$ cat src/rtl/timestamp_capture_pkg.sv
// Shared constants and types for the timestamp capture block.
package timestamp_capture_pkg;

    localparam int unsigned DefaultWidth = 16;
    localparam int unsigned DefaultDepth = 4;

    typedef logic [DefaultWidth-1:0] timestamp_t;

endpackage

$ cat src/rtl/timestamp_capture_fifo.sv
// Capture FIFO: storage, wrapping pointers and occupancy count.
// A push into a full FIFO is accepted only when a pop happens in the same cycle.
module timestamp_fifo
    import timestamp_capture_pkg::*;
#(
    parameter int unsigned DEPTH = DefaultDepth,
    parameter int unsigned WIDTH = DefaultWidth
) (
    input  logic                       i_clk,
    input  logic                       i_reset_n,
    input  logic                       i_push,
    input  logic [WIDTH-1:0]           i_data,
    input  logic                       i_pop,
    output logic [WIDTH-1:0]           o_data,
    output logic                       o_full,
    output logic                       o_empty,
    output logic [$clog2(DEPTH+1)-1:0] o_level
);

    localparam int unsigned PtrW = $clog2(DEPTH);
    localparam int unsigned LvlW = $clog2(DEPTH+1);

    logic [WIDTH-1:0] mem [DEPTH];
    logic [PtrW-1:0]  wr_ptr_q, wr_ptr_d;
    logic [PtrW-1:0]  rd_ptr_q, rd_ptr_d;
    logic [LvlW-1:0]  level_q, level_d;
    logic             do_push;
    logic             do_pop;

    assign o_full  = (level_q == LvlW'(DEPTH));
    assign o_empty = (level_q == '0);
    assign o_level = level_q;
    assign o_data  = mem[rd_ptr_q];

    assign do_pop  = i_pop & ~o_empty;
    assign do_push = i_push & (~o_full | do_pop);

    // Next-state for pointers and occupancy; pointers wrap naturally (DEPTH is a power of two).
    always_comb begin
        wr_ptr_d = wr_ptr_q;
        rd_ptr_d = rd_ptr_q;
        level_d  = level_q;
        if (do_push) begin
            wr_ptr_d = wr_ptr_q + PtrW'(1);
        end
        if (do_pop) begin
            rd_ptr_d = rd_ptr_q + PtrW'(1);
        end
        unique case ({do_push, do_pop})
            2'b10:   level_d = level_q + LvlW'(1);
            2'b01:   level_d = level_q - LvlW'(1);
            default: level_d = level_q;
        endcase
    end

    // Pointer and occupancy registers.
    always_ff @(posedge i_clk or negedge i_reset_n) begin
        if (!i_reset_n) begin
            wr_ptr_q <= '0;
            rd_ptr_q <= '0;
            level_q  <= '0;
        end else begin
            wr_ptr_q <= wr_ptr_d;
            rd_ptr_q <= rd_ptr_d;
            level_q  <= level_d;
        end
    end

    // Storage is not reset; level and pointers define what is valid.
    always_ff @(posedge i_clk) begin
        if (do_push) begin
            mem[wr_ptr_q] <= i_data;
        end
    end

endmodule

$ cat src/rtl/timestamp_capture.sv
// Captures the upstream counter value on each rising edge of i_event into a FIFO,
// with a sticky overflow flag for dropped captures.
module timestamp_capture
    import timestamp_capture_pkg::*;
#(
    parameter int unsigned DEPTH = DefaultDepth,
    parameter int unsigned WIDTH = DefaultWidth
) (
    input  logic                       i_clk,
    input  logic                       i_reset_n,
    input  logic [WIDTH-1:0]           i_count,
    input  logic                       i_event,
    input  logic                       i_ready,
    input  logic                       i_clear_overflow,
    output logic                       o_valid,
    output logic [WIDTH-1:0]           o_timestamp,
    output logic [$clog2(DEPTH+1)-1:0] o_level,
    output logic                       o_overflow
);

    logic event_q;
    logic overflow_q, overflow_d;
    logic capture;
    logic pop;
    logic full;
    logic empty;
    logic drop;

    assign capture = i_event & ~event_q;
    assign o_valid = ~empty;
    assign pop     = o_valid & i_ready;
    assign drop    = capture & full & ~pop;

    // Drop wins over a coincident clear so no lost capture goes unreported.
    always_comb begin
        overflow_d = overflow_q;
        if (drop) begin
            overflow_d = 1'b1;
        end else if (i_clear_overflow) begin
            overflow_d = 1'b0;
        end
    end

    // Edge-detect and overflow registers; event_q resets high so a held event is ignored.
    always_ff @(posedge i_clk or negedge i_reset_n) begin
        if (!i_reset_n) begin
            event_q    <= 1'b1;
            overflow_q <= 1'b0;
        end else begin
            event_q    <= i_event;
            overflow_q <= overflow_d;
        end
    end

    assign o_overflow = overflow_q;

    timestamp_fifo #(
        .DEPTH (DEPTH),
        .WIDTH (WIDTH)
    ) u_fifo (
        .i_clk     (i_clk),
        .i_reset_n (i_reset_n),
        .i_push    (capture),
        .i_data    (i_count),
        .i_pop     (pop),
        .o_data    (o_timestamp),
        .o_full    (full),
        .o_empty   (empty),
        .o_level   (o_level)
    );

endmodule

$ cat config.mk
export PLATFORM = asap7
export DESIGN_NAME = timestamp_capture
export DESIGN_NICKNAME = d
export VERILOG_FILES = /design/src/rtl/timestamp_capture_pkg.sv /design/src/rtl/timestamp_capture_fifo.sv /design/src/rtl/timestamp_capture.sv
export SDC_FILE = /design/constraint.sdc
export NUM_CORES = 1
export LEC_CHECK = 0
export ABC_AREA = 1
export BUFFER_PORTS_ARGS = -buffer_cell BUFx2_ASAP7_75t_R
export CAP_MARGIN = 20
export CORE_MARGIN = 1
export CORE_UTILIZATION = 28
export CORNER = TC
export CTS_BUF_LIST = BUFx4_ASAP7_75t_R BUFx8_ASAP7_75t_R
export CTS_CLUSTER_DIAMETER = 30
export DETAILED_ROUTE_END_ITERATION = 8
export HOLD_SLACK_MARGIN = 5.0
export SETUP_SLACK_MARGIN = 50.0
export SYNTH_ARGS = -nofsm -noshare
export SYNTH_HDL_FRONTEND = slang
export SYNTH_SLANG_ARGS = --single-unit
$ cat constraint.sdc
# times in ps, capacitances in fF
create_clock -name i_clk -period 320 [get_ports i_clk]
set_input_delay 16 -clock i_clk [delete_from_list [all_inputs] [get_ports i_clk]]
set_output_delay 16 -clock i_clk [all_outputs]
set_load 1 [all_outputs]
Yosys cells after proc, flatten, opt, wreduce, memory -nomap -nowiden
Memories as Yosys holds them, arrays and structs flattened.
Cells that the tools add are included.
Word-level totals
  register bits: 9
  bits in writable memories: 64
  memories kept: 1
Memory list
  u_fifo.mem: depth 4, bits a word 16, rd ports 1, clocked after memory_dff 0, write ports 1, RTL line timestamp_capture_fifo.sv:23  | logic [WIDTH-1:0] mem [DEPTH];
Operators by class
  add/sub/neg operators: 4
  equality and inequality tests: 3
  mux-type cells: 5
  bitwise operators: 11
  reductions and logical operators: 3
Operator list (count)
  AND 1 bit: 6
  one-hot mux 3 bit (2 select lines): 1
  adder 2 x 1 -> 2 bit, second input constant: 2
  two-way mux 1 bit: 4
  NOT 1 bit: 4
  nonzero test 2 bit: 2
  adder 3 x 1 -> 3 bit, second input constant: 1
  equality test 3 bit, second input constant: 1
  logical NOT 3 bit: 1
  subtractor 3 x 1 -> 3 bit, second input constant: 1
  equality test 2 x 1 -> 1 bit, second input constant: 1
  equality test 2 bit, second input constant: 1
  bitwise OR 1 bit: 1

Logic depth before layout (Yosys ltp)
Gate-level depths: netlist of the first run.
  word-level depth: 8
  mapped depth: 8
  mapped depth without buffers: 6

Modules after synthesis
A second synthesis of the first run with hierarchy kept.
Unflattened totals
  cell total of the unflattened synthesis: 354
  area total of the unflattened synthesis: 48.566 µm²
Modules (own cells, without submodules)
  timestamp_fifo: instances 1, cells each 344, area each 47.035 µm², sequential area each 21.316 µm²
  timestamp_capture: instances 1, cells each 10, area each 1.531 µm², sequential area each 0.758 µm²

Least setup slack after synthesis of the first run
Ideal clock, no wire load.
  kind: reg-to-reg
  start: reg u_fifo.level_q[1], in the netlist u_fifo.o_level[1]
  end: mem u_fifo.mem[1][12] in the netlist's numbering
  arrival time: 231.8 ps
  path slack: 66.9 ps
  stages on the path, launching flop included: 8
  buffers on the path: 1
  period minus slack after synthesis: 253.1 ps
  path through: DFFASRHQNx1 AND2x4 AOI21x1 INVx4 NOR2x2 BUFx6f NAND2x1 OAI21x1
On the way
  cells in the longest elaborated chain, start to end: 8
  elaborated cells between the ends (all ways): 10
Ends and longest elaborated chain
  from (decl): RTL line timestamp_capture_fifo.sv:26  | logic [LvlW-1:0] level_q, level_d;
  from (signal assigned): RTL line timestamp_capture_fifo.sv:65  | level_q <= level_d;
  logical NOT 3 bit: RTL line timestamp_capture_fifo.sv:31  | assign o_empty = (level_q == '0);
  NOT 1 bit: RTL line timestamp_capture_fifo.sv:35, timestamp_capture.sv:30
  AND 1 bit: RTL line timestamp_capture.sv:31  | assign pop = o_valid & i_ready;
  AND 1 bit: RTL line timestamp_capture_fifo.sv:35  | assign do_pop = i_pop & ~o_empty;
  bitwise OR 1 bit (*): RTL line timestamp_capture_fifo.sv:36  | assign do_push = i_push & (~o_full | do_pop);
  AND 1 bit (*): RTL line timestamp_capture_fifo.sv:36
  two-way mux 1 bit (*): RTL line timestamp_capture_fifo.sv:71  | if (do_push) begin
  two-way mux 1 bit (not written as such) (*): RTL line timestamp_capture_fifo.sv:72  | mem[wr_ptr_q] <= i_data;
  to (decl): RTL line timestamp_capture_fifo.sv:23
Every way passes the cells marked *; elsewhere a longest branch is shown, timed or not.

Final worst setup path of the first run
  start: reg u_fifo.rd_ptr_q[1]
  end: out o_timestamp[12]
On the way
  cells in the longest elaborated chain, start to end: 1
Ends and longest elaborated chain
  from (decl): RTL line timestamp_capture_fifo.sv:25  | logic [PtrW-1:0] rd_ptr_q, rd_ptr_d;
  from (signal assigned): RTL line timestamp_capture_fifo.sv:64  | rd_ptr_q <= rd_ptr_d;
  memory (4 x 16 bit)
  to (decl): RTL line timestamp_capture.sv:16  | output logic [WIDTH-1:0] o_timestamp,
No other way between the ends.

==> impl_summary.md, run 1 <==
Run status
The flow ran to the end, and the final reports show no timing, DRC or antenna violations.

Clock tree
The number of buffers added by the clock tree synthesis step is 9. The total number of clock tree sinks is 73. TritonCTS built the clock tree. The clock tree synthesis step divided the H-tree into 3 levels. The master cell of the clock root buffer is BUFx4_ASAP7_75t_R. The clock slew at the register clock pins of the worst setup and hold paths is 23 ps. The maximum clock path buffer count is 2. The later-pin clock latency in the skew report is 63 ps.

Cells and area
The number of nets in the layout is 476. The final design utilization is 0.343. The repair_antennas step left the layout with diodes totalling 0. The ratio of cells with drive above 1 in the final layout is 0.287. The growth of design area from synthesis to finish is 21.4%.

Detailed routing
The total wire length after detailed routing is 924 µm. The detail route stage leaves a number of antenna-violating nets equal to 0. The detailed router finished its first iteration with 39 violations.

After detailed routing, the number of vias per cell comes to 5.89. The via total after detailed routing is 3284. For this block, wires on M2 add up to 371 µm.

Dividing the detail-routed wire length by the instance count gives 1.66 µm. The M4 wire length is 67 µm. In the routed design, unresolved DRC markers number 0. Before antenna repair, the detailed router went through 2 iterations. The total M3 wirelength after detailed routing is 464 µm.

Worst setup path
At the worst endpoint, the arrival time is 262 ps. The register-to-register setup slack is 64 ps. Together, buffers and inverters on the worst path number 3. The biggest cell delay along the critical path is 65 ps.

The critical path is of the reg -> out type. The beginning of the worst register-to-register path is u_fifo.o_level[2]$_DFFE_PN0P_. Counting stages on the worst path, the most repeated cell is AO21x1_ASAP7_75t_R. The cell family contributing the most delay on the critical path is buffers and inverters. The highest-delay cell along the critical path is DFFASRHQNx1_ASAP7_75t_R. In this run the critical register-to-register path is captured at u_fifo.mem[1][5]$_DFFE_PP_.

In this run the worst path has a maximum fanout of 20. The worst reg-to-reg path cell count is 7. Walking the worst path, the cells encountered are INVx1, BUFx6f, AO21x1, AO21x1, NAND2x1, BUFx2. The critical path data required time is 304 ps.

The element type at the critical path end is an output port. The element type at the critical path start is a register.

Power
Of the total power, the share spent switching nets is 0.360. The maximum ir drop on the vdd rail is 4770 µV. The part of the power in combinational logic is 0.443. The power per cell area is 23500 mW/mm². The share of total power dissipated in sequential elements is 0.437. Overall power consumption after layout is estimated at 1.41 mW. The switching power total is 0.510 mW. The internal power component is 0.905 mW. The clock network fraction of total power is 0.120. For this design the static power due to leakage is 47.7 nW.

Placed design
Once detailed placement completed, the half-perimeter wirelength came to 628 µm. The number of port buffers is 41. The congestion estimate from routability-driven global placement came to 0.515.

Floorplanning
For this configuration, the core starts out at a cell density of 0.283. The core footprint is 176 µm². The height of the die is 15.3 µm. The horizontal extent of the die is 15.3 µm. The overall die area is 235 µm². Row generation in the floorplan step produced 49 rows. 42 I/O pins were placed.

STA
Clock skew on the completed layout was measured at 3.94 ps. The final number of max-transition violations is 0. The final count of negative-setup-slack endpoints is 0. The upper clock frequency limit is 3.60 GHz. The transition time at the pin with the least slew margin is 74.2 ps. The routed design could run at a clock period as short as 278 ps. In the final timing run, aggregate negative setup slack is 0 ps. Setup repair after global routing could not meet its margin everywhere. The hold slack is 10.3 ps. The relative slew slack is 0.768. The final clock period utilization by the worst path is 0.869. The number of endpoints with negative hold slack in the final report is 0.

Synthesis
Summed over all instances, the cell type with the most area after synthesis is DFFHQNx1_ASAP7_75t_R. Synthesis inferred 73 register bits. The area of the mapped netlist is 49.7 µm².

The average instance in the mapped netlist occupies 0.139 µm². For this run, the register share of the synthesized area comes to 0.445. By area the synthesized netlist is led by DFFHQNx1_ASAP7_75t_R 38%, OAI21x1_ASAP7_75t_R 16%, NAND2x1_ASAP7_75t_R 16%.

The gate count of the mapped netlist is 357. The portion of synthesized cell area occupied by the leading cell type is 0.376. The number of library cell types mapped by synthesis is 26.

The number of warnings reported in the yosys synthesis log is 1.

Global route
The largest net degree at the start of global routing is 34. The total grt overflow is 0. The overall track demand over capacity in global routing is 0.0518. The first global-routing pass estimated 1530 µm of wire. The number of global-route vias before repair is 3380.

Flow run
The tool flagged a number of max-cap violations equal to 0.

Hold path
The worst hold path class is in -> async.
## metrics by stage
step | area (µm²) | setup WS (ps) | std cells
floorplan | 50.0 | 66.9 | 365
global placement | 54.3 | 48.6 | 490
detailed placement | 54.3 | 42.3 | 490
CTS | 60.0 | 41.2 | 555
global route | 60.3 | 30.8 | 558
finish | 60.3 | 41.9 | 558
## synth_stat cells, drive strengths merged
library cell,number
OA21,1
OR2,1
OR5,1
XOR2,3
AND2,4
NAND3,2
DFFHQN,64
BUF,22
AO21,64
AOI21,4
NAND2,89
TIEHI,1
INV,14
DFFASRHQN,9
AO32,1
OAI21,69
NOR2,8
## routing by layer
metal | up-vias | track usage | part of all wire
M1 | 1370 | - | -
M2 | 1766 | 0.113 | 0.40
M3 | 122 | 0.105 | 0.50
M4 | 26 | 0.0210 | 0.073
M5 | 0 | 0.0133 | 0.022
M6 | 0 | 0 | 0
M7 | - | 0 | 0
## layout make-up
class	count	area [µm²]
fillers	850	115
tie cells	9	0.394
flip-flops and latches	73	22.1
well taps	98	2.86
inverters	14	0.700
clock inverters	4	0.350
clock buffers	12	1.22
multi-input cells	247	24.6
repair buffers	101	8.09
## worst register-to-register path: stages, from the launching register on
cell and delay [ps]:
DFFASRHQNx1_ASAP7_75t_R 76, NOR2x1_ASAP7_75t_R 26, AOI21x1_ASAP7_75t_R 39, INVx4_ASAP7_75t_R 21, NOR2x2_ASAP7_75t_R 15, BUFx3_ASAP7_75t_R 37
NAND2x1_ASAP7_75t_R 21, OAI21x1_ASAP7_75t_R 10
## logic make-up after synthesis
logic type      count (synthesis)  share of synthesized area
compound gates                139                      0.289
xor+xnor                        3                    0.00969
buf+inv                        36                     0.0608
flops                          73                      0.445
other cells                     1                   0.000881
simple gates                  105                      0.196
## power by group through the flow
stage	sequential [mW]	clock, mW	combinational [mW]
CTS	0.619	0.174	0.631
detailed placement	0.632	0	0.601
global placement	0.629	0	0.594
global route	0.628	0.181	0.667
floorplan	0.621	0	0.481
finish	0.618	0.170	0.627
## placed cells by master, fill, tap and decap left out, drive strengths merged, types with 8 or more instances in the layout
| cell type | netlist | routed |
|---|---|---|
| BUF | 22 | 113 |
| NAND2 | 89 | 89 |
| TIEHI | 1 | 9 |
| DFFHQN | 64 | 64 |
| NOR2 | 8 | 8 |
| AO21 | 64 | 64 |
| INV | 14 | 18 |
| DFFASRHQN | 9 | 9 |
| OAI21 | 69 | 69 |
## flip-flops by register name, summed over array words and instances (netlist names)
signal and flops:
u_fifo.mem 64, u_fifo.o_level 3, u_fifo.rd_ptr_q 2, u_fifo.wr_ptr_q 2, event_q 1, o_overflow 1
## what timing repair did
| item | in CTS | in global routing |
|---|---|---|
| setup endpoints to repair | 71 | 49 |
| setup buffers | 3 | 3 |
| endpoints found under the hold margin | 78 | 0 |
| gates cloned | 0 | 0 |
| hold buffers | 46 | 0 |
| pin swaps | 1 | 1 |
| resized for setup | 17 | 1 |
## worst max-delay path by stage
stage	from	endpoint	depth (start not counted)
after floorplan	u_fifo.o_level[1]$_DFFE_PN0P_	u_fifo.mem[1][12]$_DFFE_PP_	7
after global placement	u_fifo.o_level[1]$_DFFE_PN0P_	u_fifo.mem[2][8]$_DFFE_PP_	7
after detailed placement	u_fifo.o_level[1]$_DFFE_PN0P_	u_fifo.mem[2][8]$_DFFE_PP_	7
after CTS	u_fifo.rd_ptr_q[1]$_DFFE_PN0P_	o_timestamp[12]	6
after global routing	u_fifo.rd_ptr_q[1]$_DFFE_PN0P_	o_timestamp[12]	6
final	u_fifo.rd_ptr_q[1]$_DFFE_PN0P_	o_timestamp[12]	6
No activity file was read; power rests on OpenSTA's default activity.
==> inputs of run 2 (changes only) <==
ABC_AREA = not set   (was 1)
CORE_UTILIZATION = 40   (was 28)
==> run 2 against run 1 <==
Wire length is 14% higher. Power is 12% higher. Combinational power is 29% higher. Synthesized area is 3.8% higher. Register-to-register slack hardly changed. Clock power is 8% higher. Non-clock buffer count is 14 higher. Critical endpoint is now o_timestamp[3]. Largest cell class unchanged. Largest power group unchanged.
==> impl_summary.md, run 2 <==
Run status
The run finished with clean final reports.

Floorplanning
The core footprint is 125 µm² (-29%). The top-level port count is 42 (unchanged). The row count came to 41 (-16%). The starting density of the core is 0.412 (+0.130).

The horizontal extent of the die came to 13.3 µm (-13%). The overall die area is 178 µm² (-24%). The height of the die is 13.3 µm (-13%).

STA
The final clock period utilization by the worst path came to 0.886 (+0.0170). The final count of negative-setup-slack endpoints is 0 (unchanged). The number of endpoints with negative hold slack in the final report came to 0 (unchanged).

The relative slew slack is 0.544 (-0.224). The hold slack is 7.14 ps (-3.19 ps). The transition time at the pin with the least slew margin is 146 ps (+71.7 ps). Setup repair after global routing could not meet its margin everywhere. The upper clock frequency limit is 3.53 GHz (-1.9%). The time the final worst path needs with I/O delays and setup came to 283 ps (+5.44 ps). The setup clock skew after layout is 4.29 ps (+0.352 ps). The slack of the critical path was 36.5 ps (-5.44 ps). The final number of max-transition violations came to 0 (unchanged). The setup total negative slack is 0 ps (unchanged).

Detailed routing
The post-detailed-route DRC marker count is 0 (unchanged). The total wire length after detailed routing came to 1050 µm (+14%). The number of DRC violations after detailed-routing iteration 0 is 64 (+64%). The via total after detailed routing is 3752 (+14%). The via count normalized by instance count is 6.24 (+6.1%).

The first-pass iteration count of the detailed router is 3 (+1). The post-detailed-route wirelength per cell is 1.75 µm (+5.5%). The post-detailed-route count of antenna-violating nets is 0 (unchanged).

Cells and area
The number of antenna diodes is 0 (unchanged). The number of nets in the layout is 535 (+12%). The flip-flop count of the largest register, all copies and words added came to 64 (unchanged). The final design utilization is 0.507 (+0.164). The top register by number of flip-flops is u_fifo.mem. The area occupied by registers came to 22.1 µm² (unchanged). The number of inserted filler cells in the final layout was 692 (-19%). The commonest non-fill, non-tap cell in the layout is BUFx2_ASAP7_75t_R. The area occupied by multi-input gates is 24.5 µm² (-0.42%). The library cells used most frequently in the layout, excluding fill and tap cells, are 87 x BUFx2_ASAP7_75t_R, 69 x NAND2x1_ASAP7_75t_R, 64 x DFFHQNx1_ASAP7_75t_R, 57 x INVx1_ASAP7_75t_R, 50 x OA21x2_ASAP7_75t_R.

The ratio of cells with drive above 1 in the final layout is 0.457 (+0.170). The growth of design area from synthesis to finish is 23.0%.

Clock tree
The number of buffers added by the clock tree synthesis step is 9 (unchanged). The later-pin clock latency in the skew report was 63 ps (about the same). The number of levels in the clock H-tree came to 3 (unchanged). TritonCTS built the clock tree. The clock slew at the register clock pins of the worst setup and hold paths came to 24 ps (about the same).

The master cell of the clock root buffer is BUFx4_ASAP7_75t_R. The maximum clock path buffer count came to 2 (unchanged). The total number of clock tree sinks is 73 (unchanged).

Synthesis
The commonest cells after synthesis are 71 x NAND2x1_ASAP7_75t_R, 64 x DFFHQNx1_ASAP7_75t_R, 57 x INVx1_ASAP7_75t_R, 50 x OA21x2_ASAP7_75t_R. The mean area per synthesized cell is 0.127 µm² (-9.0%). Yosys instantiated no cell more often than NAND2x1_ASAP7_75t_R.

The gate count of the mapped netlist is 407 (+14%). The number of register bits inferred by synthesis is 73 (unchanged). The area of the mapped netlist was 51.5 µm² (+3.8%). The async set or reset register ratio after synthesis is 0.123 (unchanged). The portion of synthesized cell area occupied by the leading cell type was 0.362 (-0.0136). Summed over all instances, the cell type with the most area after synthesis is DFFHQNx1_ASAP7_75t_R. The proportion of synthesized chip area in sequential cells was 0.428 (-0.0161). The primary flip-flop cell chosen by synthesis mapping is DFFHQNx1_ASAP7_75t_R.

The number of library cell types mapped by synthesis came to 25 (-3.8%). In the post-synthesis netlist, the biggest area contributors are DFFHQNx1_ASAP7_75t_R 36%, NAND2x1_ASAP7_75t_R 12%, OA21x2_ASAP7_75t_R 9.9%. The number of warnings reported in the yosys synthesis log was 1 (unchanged).

Power
The maximum ir drop on the vdd rail is 12500 µV (+160%). The leakage dissipation is 52.5 nW (+10%). The part of the power in combinational logic is 0.509 (+0.066). The switching power total is 0.529 mW (+3.8%). The switching fraction of total power was 0.333 (-0.0269). The clock network fraction of total power is 0.115 (-0.005). The part of the power in registers is 0.376 (-0.061). The internal power component was 1.06 mW (+17%). The power per cell area is 25000 mW/mm² (+6.7%).

Global route
The overall track demand over capacity in global routing is 0.0725 (+0.0206). The number of global-route vias before repair is 3481 (+3.0%). The total grt overflow is 0 (unchanged). The routing usage on M4 is 0.0237 (+0.00267).

In this run the most used layer during global routing was M2. The M3 track demand over resource in global routing came to 0.141 (+0.0356). The wire length of the first global-routing pass is 1630 µm (+6.9%). The largest net degree at the start of global routing is 34 (unchanged). The global routing M2 resource utilization is 0.167 (+0.0547).

Worst setup path
The top fanout value on the critical path is 8 (-60%). The element type at the critical path end is an output port. The arrival time of data at the critical path endpoint is 267 ps (+5 ps). The worst setup path is launched from a register. The kind of critical path is reg -> out. The critical path data required time is 304 ps (about the same).

Hold path
The tightest min-delay check is of the in -> reg type.

Flow run
The number of maximum-capacitance constraint violations is 0 (unchanged).

Placed design
The detailed placement HPWL was 603 µm (-4.1%). The worst-case setup slack after placement came to 46.6 ps (+4.35 ps). The number of port buffers came to 41 (unchanged).

The weighted congestion at the end of routability-driven global placement was 0.500 (-2.9%).
-- run 2: area by class of cell --
class	count	area share
Tap cell	82	0.0377
Clock buffer	12	0.0228
Clock inverter	4	0.00483
Sequential cell	73	0.348
Inverter	57	0.0393
Multi-Input combinational cell	249	0.386
Tie cell	9	0.00621
Timing Repair Buffer	115	0.155
-- run 2: logic make-up after synthesis --
family,Yosys count,share of synthesized area
XOR/XNOR,4,0.0125
AND/OR/NAND/NOR,118,0.205
flip-flops,73,0.428
buffers and inverters,85,0.101
AO/OA/AOI/OAI,126,0.253
other,1,0.000849
-- run 2: metrics by stage --
stage                     instance area (µm²)  power (mW)  instances
after floorplan                          51.9        1.21        415
after global placement                   55.4        1.32        518
after detailed placement                 55.4        1.32        518
after CTS                                61.8        1.55        589
after global routing                     63.4        1.65        601
final                                    63.4        1.59        601
-- run 2: worst paths after layout --
kind                                           startpoint                           to  slack, ps  cells after the start
max                        u_fifo.rd_ptr_q[0]$_DFFE_PN0P_               o_timestamp[3]         37                      6
min                                            i_count[6]   u_fifo.mem[2][6]$_DFFE_PP_          7                      4
max reg2reg                 u_fifo.o_level[2]$_DFFE_PN0P_  u_fifo.mem[2][10]$_DFFE_PP_         64                      4
min reg2reg                    u_fifo.mem[1][3]$_DFFE_PP_   u_fifo.mem[1][3]$_DFFE_PP_         65                      2
max in group asynchronous                       i_reset_n            event_q$_DFF_PN1_        277                      5
min in group asynchronous                       i_reset_n       o_overflow$_DFFE_PN0P_          8                      5
-- run 2: worst max-delay path: stages (launching register included) --
cell and delay, ps:
DFFASRHQNx1_ASAP7_75t_R 61, BUFx6f_ASAP7_75t_R 26, BUFx12f_ASAP7_75t_R 24, NAND2x1_ASAP7_75t_R 9, OA211x2_ASAP7_75t_R 34, AO21x1_ASAP7_75t_R 24, BUFx2_ASAP7_75t_R 21
-- run 2: power by group through the flow --
| stage | logic, mW | registers (mW) | clock network (mW) |
|---|---|---|---|
| 3_3_place_gp | 0.709 | 0.611 | 0 |
| 2_1_floorplan | 0.609 | 0.596 | 0 |
| 6_report | 0.808 | 0.597 | 0.183 |
| 5_1_grt | 0.849 | 0.606 | 0.193 |
| 3_5_place_dp | 0.712 | 0.611 | 0 |
| 4_1_cts | 0.769 | 0.599 | 0.185 |
-- run 2: metal layers --
metal,wire [µm],part of all wire
M4,84,0.080
M6,0,0
M3,489,0.47
M5,29,0.028
M2,446,0.42
M7,0,0
-- run 2: repair_timing --
item	CTS	global route
gates resized for setup	14	12
setup buffers	1	7
hold buffers	50	3
endpoints found under the hold margin	76	4
setup endpoints to repair	26	44
pin swaps	1	1
cloned	4	2
==> inputs of run 3 (changes only) <==
--- a/config.mk
+++ b/config.mk
@@ -8,5 +8,4 @@
 export BUFFER_PORTS_ARGS = -buffer_cell BUFx2_ASAP7_75t_R
 export CAP_MARGIN = 20
-export CORE_MARGIN = 1
 export CORE_UTILIZATION = 40
 export CORNER = TC
--- a/constraint.sdc
+++ b/constraint.sdc
@@ -3,3 +3,3 @@
 set_input_delay 16 -clock i_clk [delete_from_list [all_inputs] [get_ports i_clk]]
 set_output_delay 16 -clock i_clk [all_outputs]
-set_load 1 [all_outputs]
+set_load 2 [all_outputs]
==> run 3 against run 2 <==
Die area stayed put. Clock-buffer cell count stayed put. Sequential power hardly changed. First-iteration DRC count is 28% lower. Via count is 0.35% higher. Wire length stayed put. Maximum frequency is 0.26% lower. Non-clock buffer count is 1 lower. Worst hold slack worse by 0.055 ps. Combinational power is 0.9% higher. Setup slack worse by 0.73 ps. Clock power hardly changed. Critical endpoint unchanged.
==> impl_summary.md, run 3 (synthesis results as in run 2) <==
Worst setup path
In this run the worst setup path terminates at o_timestamp[3]. The endpoint identified for the worst register-to-register timing path is u_fifo.mem[2][10]$_DFFE_PP_. The critical path starts at u_fifo.rd_ptr_q[0]$_DFFE_PN0P_. The worst reg-to-reg path cell count is 4 (unchanged). The element type at the critical path start is a register. The element type at the critical path end is an output port. The worst setup path is of the reg -> out kind. The critical path data required time came to 304 ps (about the same).

The arrival time of data at the critical path endpoint is 268 ps (about the same). The top fanout value on the critical path is 8 (unchanged). The beginning of the worst register-to-register path is u_fifo.o_level[2]$_DFFE_PN0P_. The register-to-register setup slack is 63 ps (about the same).

Placed design
The detailed placement HPWL came to 603 µm (unchanged). The number of port buffers was 41 (unchanged). The cell total after placement is 518 (unchanged). The weighted congestion at the end of routability-driven global placement came to 0.500 (unchanged).

Detailed routing
The total wire length after detailed routing is 1050 µm (unchanged). The post-detailed-route count of antenna-violating nets was 0 (unchanged). The post-detailed-route wirelength per cell was 1.75 µm (+0.17%).

The number of DRC violations after detailed-routing iteration 0 is 46 (-28%). The via count normalized by instance count is 6.28 (+0.51%). The via total after detailed routing is 3765 (+0.35%). The post-detailed-route DRC marker count is 0 (unchanged). The first-pass iteration count of the detailed router was 3 (unchanged).

Floorplanning
The top-level port count is 42 (unchanged). The core footprint was 125 µm² (unchanged). The row count is 41 (unchanged). The height of the die is 13.3 µm (unchanged). The starting density of the core is 0.412 (unchanged). The overall die area is 178 µm² (unchanged).

The horizontal extent of the die came to 13.3 µm (unchanged).

Power
The power per cell area was 25300 mW/mm² (+1.1%). The total power draw came to 1.59 mW (+0.35%). The leakage dissipation came to 51.7 nW (-1.4%).

The maximum ir drop on the vdd rail is 12500 µV (about the same).

Clock tree
The clock slew at the register clock pins of the worst setup and hold paths is 22 ps (-2 ps). The maximum clock path buffer count was 2 (unchanged). Clock tree synthesis selected as its root buffer the cell BUFx4_ASAP7_75t_R.

The number of levels in the clock H-tree is 3 (unchanged). The number of buffers added by the clock tree synthesis step is 9 (unchanged). The total number of clock tree sinks is 73 (unchanged). The later-pin clock latency in the skew report is 63 ps (about the same).

TritonCTS built the clock tree.

Global route
The overall track demand over capacity in global routing is 0.0725 (about the same). The number of global-route vias before repair is 3484 (+0.086%). The largest net degree at the start of global routing was 34 (unchanged). The total grt overflow came to 0 (unchanged). The wire length of the first global-routing pass came to 1640 µm (about the same).

STA
The final clock period utilization by the worst path is 0.888 (+0.00230). The hold slack is 7.08 ps (-0.0546 ps). The setup clock skew after layout came to 4.30 ps (+0.00915 ps). The relative slew slack is 0.538 (-0.00616). The setup total negative slack is 0 ps (unchanged).

The transition time at the pin with the least slew margin is 148 ps (+1.97 ps). The upper clock frequency limit is 3.52 GHz (-0.26%). The final number of max-transition violations was 0 (unchanged). The final count of negative-setup-slack endpoints is 0 (unchanged).

The number of endpoints with negative hold slack in the final report was 0 (unchanged). The time the final worst path needs with I/O delays and setup is 284 ps (+0.734 ps). Setup repair after global routing could not meet its margin everywhere.

Cells and area
Ranked by flip-flop count, first place goes to u_fifo.mem. The final standard cell count with taps included and fillers excluded is 600 (-0.17%). The number of inserted filler cells in the final layout is 698 (+0.87%).

The ratio of cells with drive above 1 in the final layout is 0.452 (-0.00491). The final design utilization was 0.504 (-0.00385). Relative to the synthesized area, the layout overhead comes to 22.1%. The number of antenna diodes is 0 (unchanged).

The top cell types in the final layout, fill and taps aside, are 90 x BUFx2_ASAP7_75t_R, 71 x NAND2x1_ASAP7_75t_R, 64 x DFFHQNx1_ASAP7_75t_R, 57 x INVx1_ASAP7_75t_R, 50 x OA21x2_ASAP7_75t_R. The number of nets in the layout is 534 (-0.19%). The library cell used most frequently in the layout, excluding fill and tap cells, is BUFx2_ASAP7_75t_R.

The flip-flop count of the largest register, all copies and words added is 64 (unchanged).

Run status
The run finished with clean final reports.

Flow run
The number of maximum-capacitance constraint violations is 0 (unchanged).

Hold path
The number of cells on the worst hold path came to 4 (unchanged). The worst hold path belongs to the class in -> reg.
-- run 3: changes by cell type in the layout (fill, tap and decap cells not counted), sizes merged --
cell / previous run / this run
BUF: 127 / 126
-- run 3: metal layers --
metal,vias up,GRT usage,share of wire,routed length [µm]
M7,-,0,0,0
M6,0,0,0,0
M5,0,0.0232,0.028,29
M4,29,0.0237,0.081,85
M3,177,0.141,0.47,494
M2,2022,0.168,0.42,441
M1,1537,-,-,-
-- run 3: area by class of cell --
cell class                 instances  area [µm²]  share of cell area
sequential                        73        22.1               0.351
tie                                9       0.394             0.00626
multi-input combinational        249        24.4               0.387
clock inverter                     4       0.306             0.00487
inverter                          57        2.49              0.0396
tap                               82        2.39              0.0380
timing repair buffer             114        9.45               0.150
clock buffer                      12        1.44              0.0229
-- run 3: how the worst min path moves through the flow --
stage	slack [ps]	to	startpoint
finish	7	u_fifo.mem[1][5]$_DFFE_PP_	i_count[5]
global route	5	u_fifo.mem[1][8]$_DFFE_PP_	i_count[8]
CTS	6	u_fifo.mem[1][5]$_DFFE_PP_	i_count[5]
detailed placement	18	o_overflow$_DFFE_PN0P_	i_reset_n
global placement	18	o_overflow$_DFFE_PN0P_	i_reset_n
floorplan	-11	event_q$_DFF_PN1_	i_reset_n
-- run 3: report_power, final --
group | switching, mW | internal [mW] | total, mW
Combinational | 0.364 | 0.451 | 0.815
Sequential | 0.0893 | 0.506 | 0.595
Clock | 0.0960 | 0.0866 | 0.183
Total | 0.549 | 1.04 | 1.59
-- run 3: repair_timing --
action,CTS,global route
setup endpoints to repair,26,44
hold buffers,50,3
setup buffers,1,7
gates cloned,4,1
pin swaps,1,1
hold endpoints to repair,76,4
gates resized for setup,15,4
-- run 3: per-stage QoR --
stage | setup WS, ps | cell area [µm²]
6_report | 35.8 | 62.9
2_1_floorplan | 81.1 | 51.9
3_5_place_dp | 46.6 | 55.4
5_1_grt | 27.9 | 62.9
3_3_place_gp | 47.5 | 55.4
4_1_cts | 36.3 | 61.8
-- run 3: critical path, cell delays in order, from the launching register on --
cell	delay [ps]
DFFASRHQNx1_ASAP7_75t_R	61
BUFx6f_ASAP7_75t_R	25
BUFx6f_ASAP7_75t_R	25
NAND2x1_ASAP7_75t_R	9
OA211x2_ASAP7_75t_R	35
AO21x1_ASAP7_75t_R	24
BUFx2_ASAP7_75t_R	23
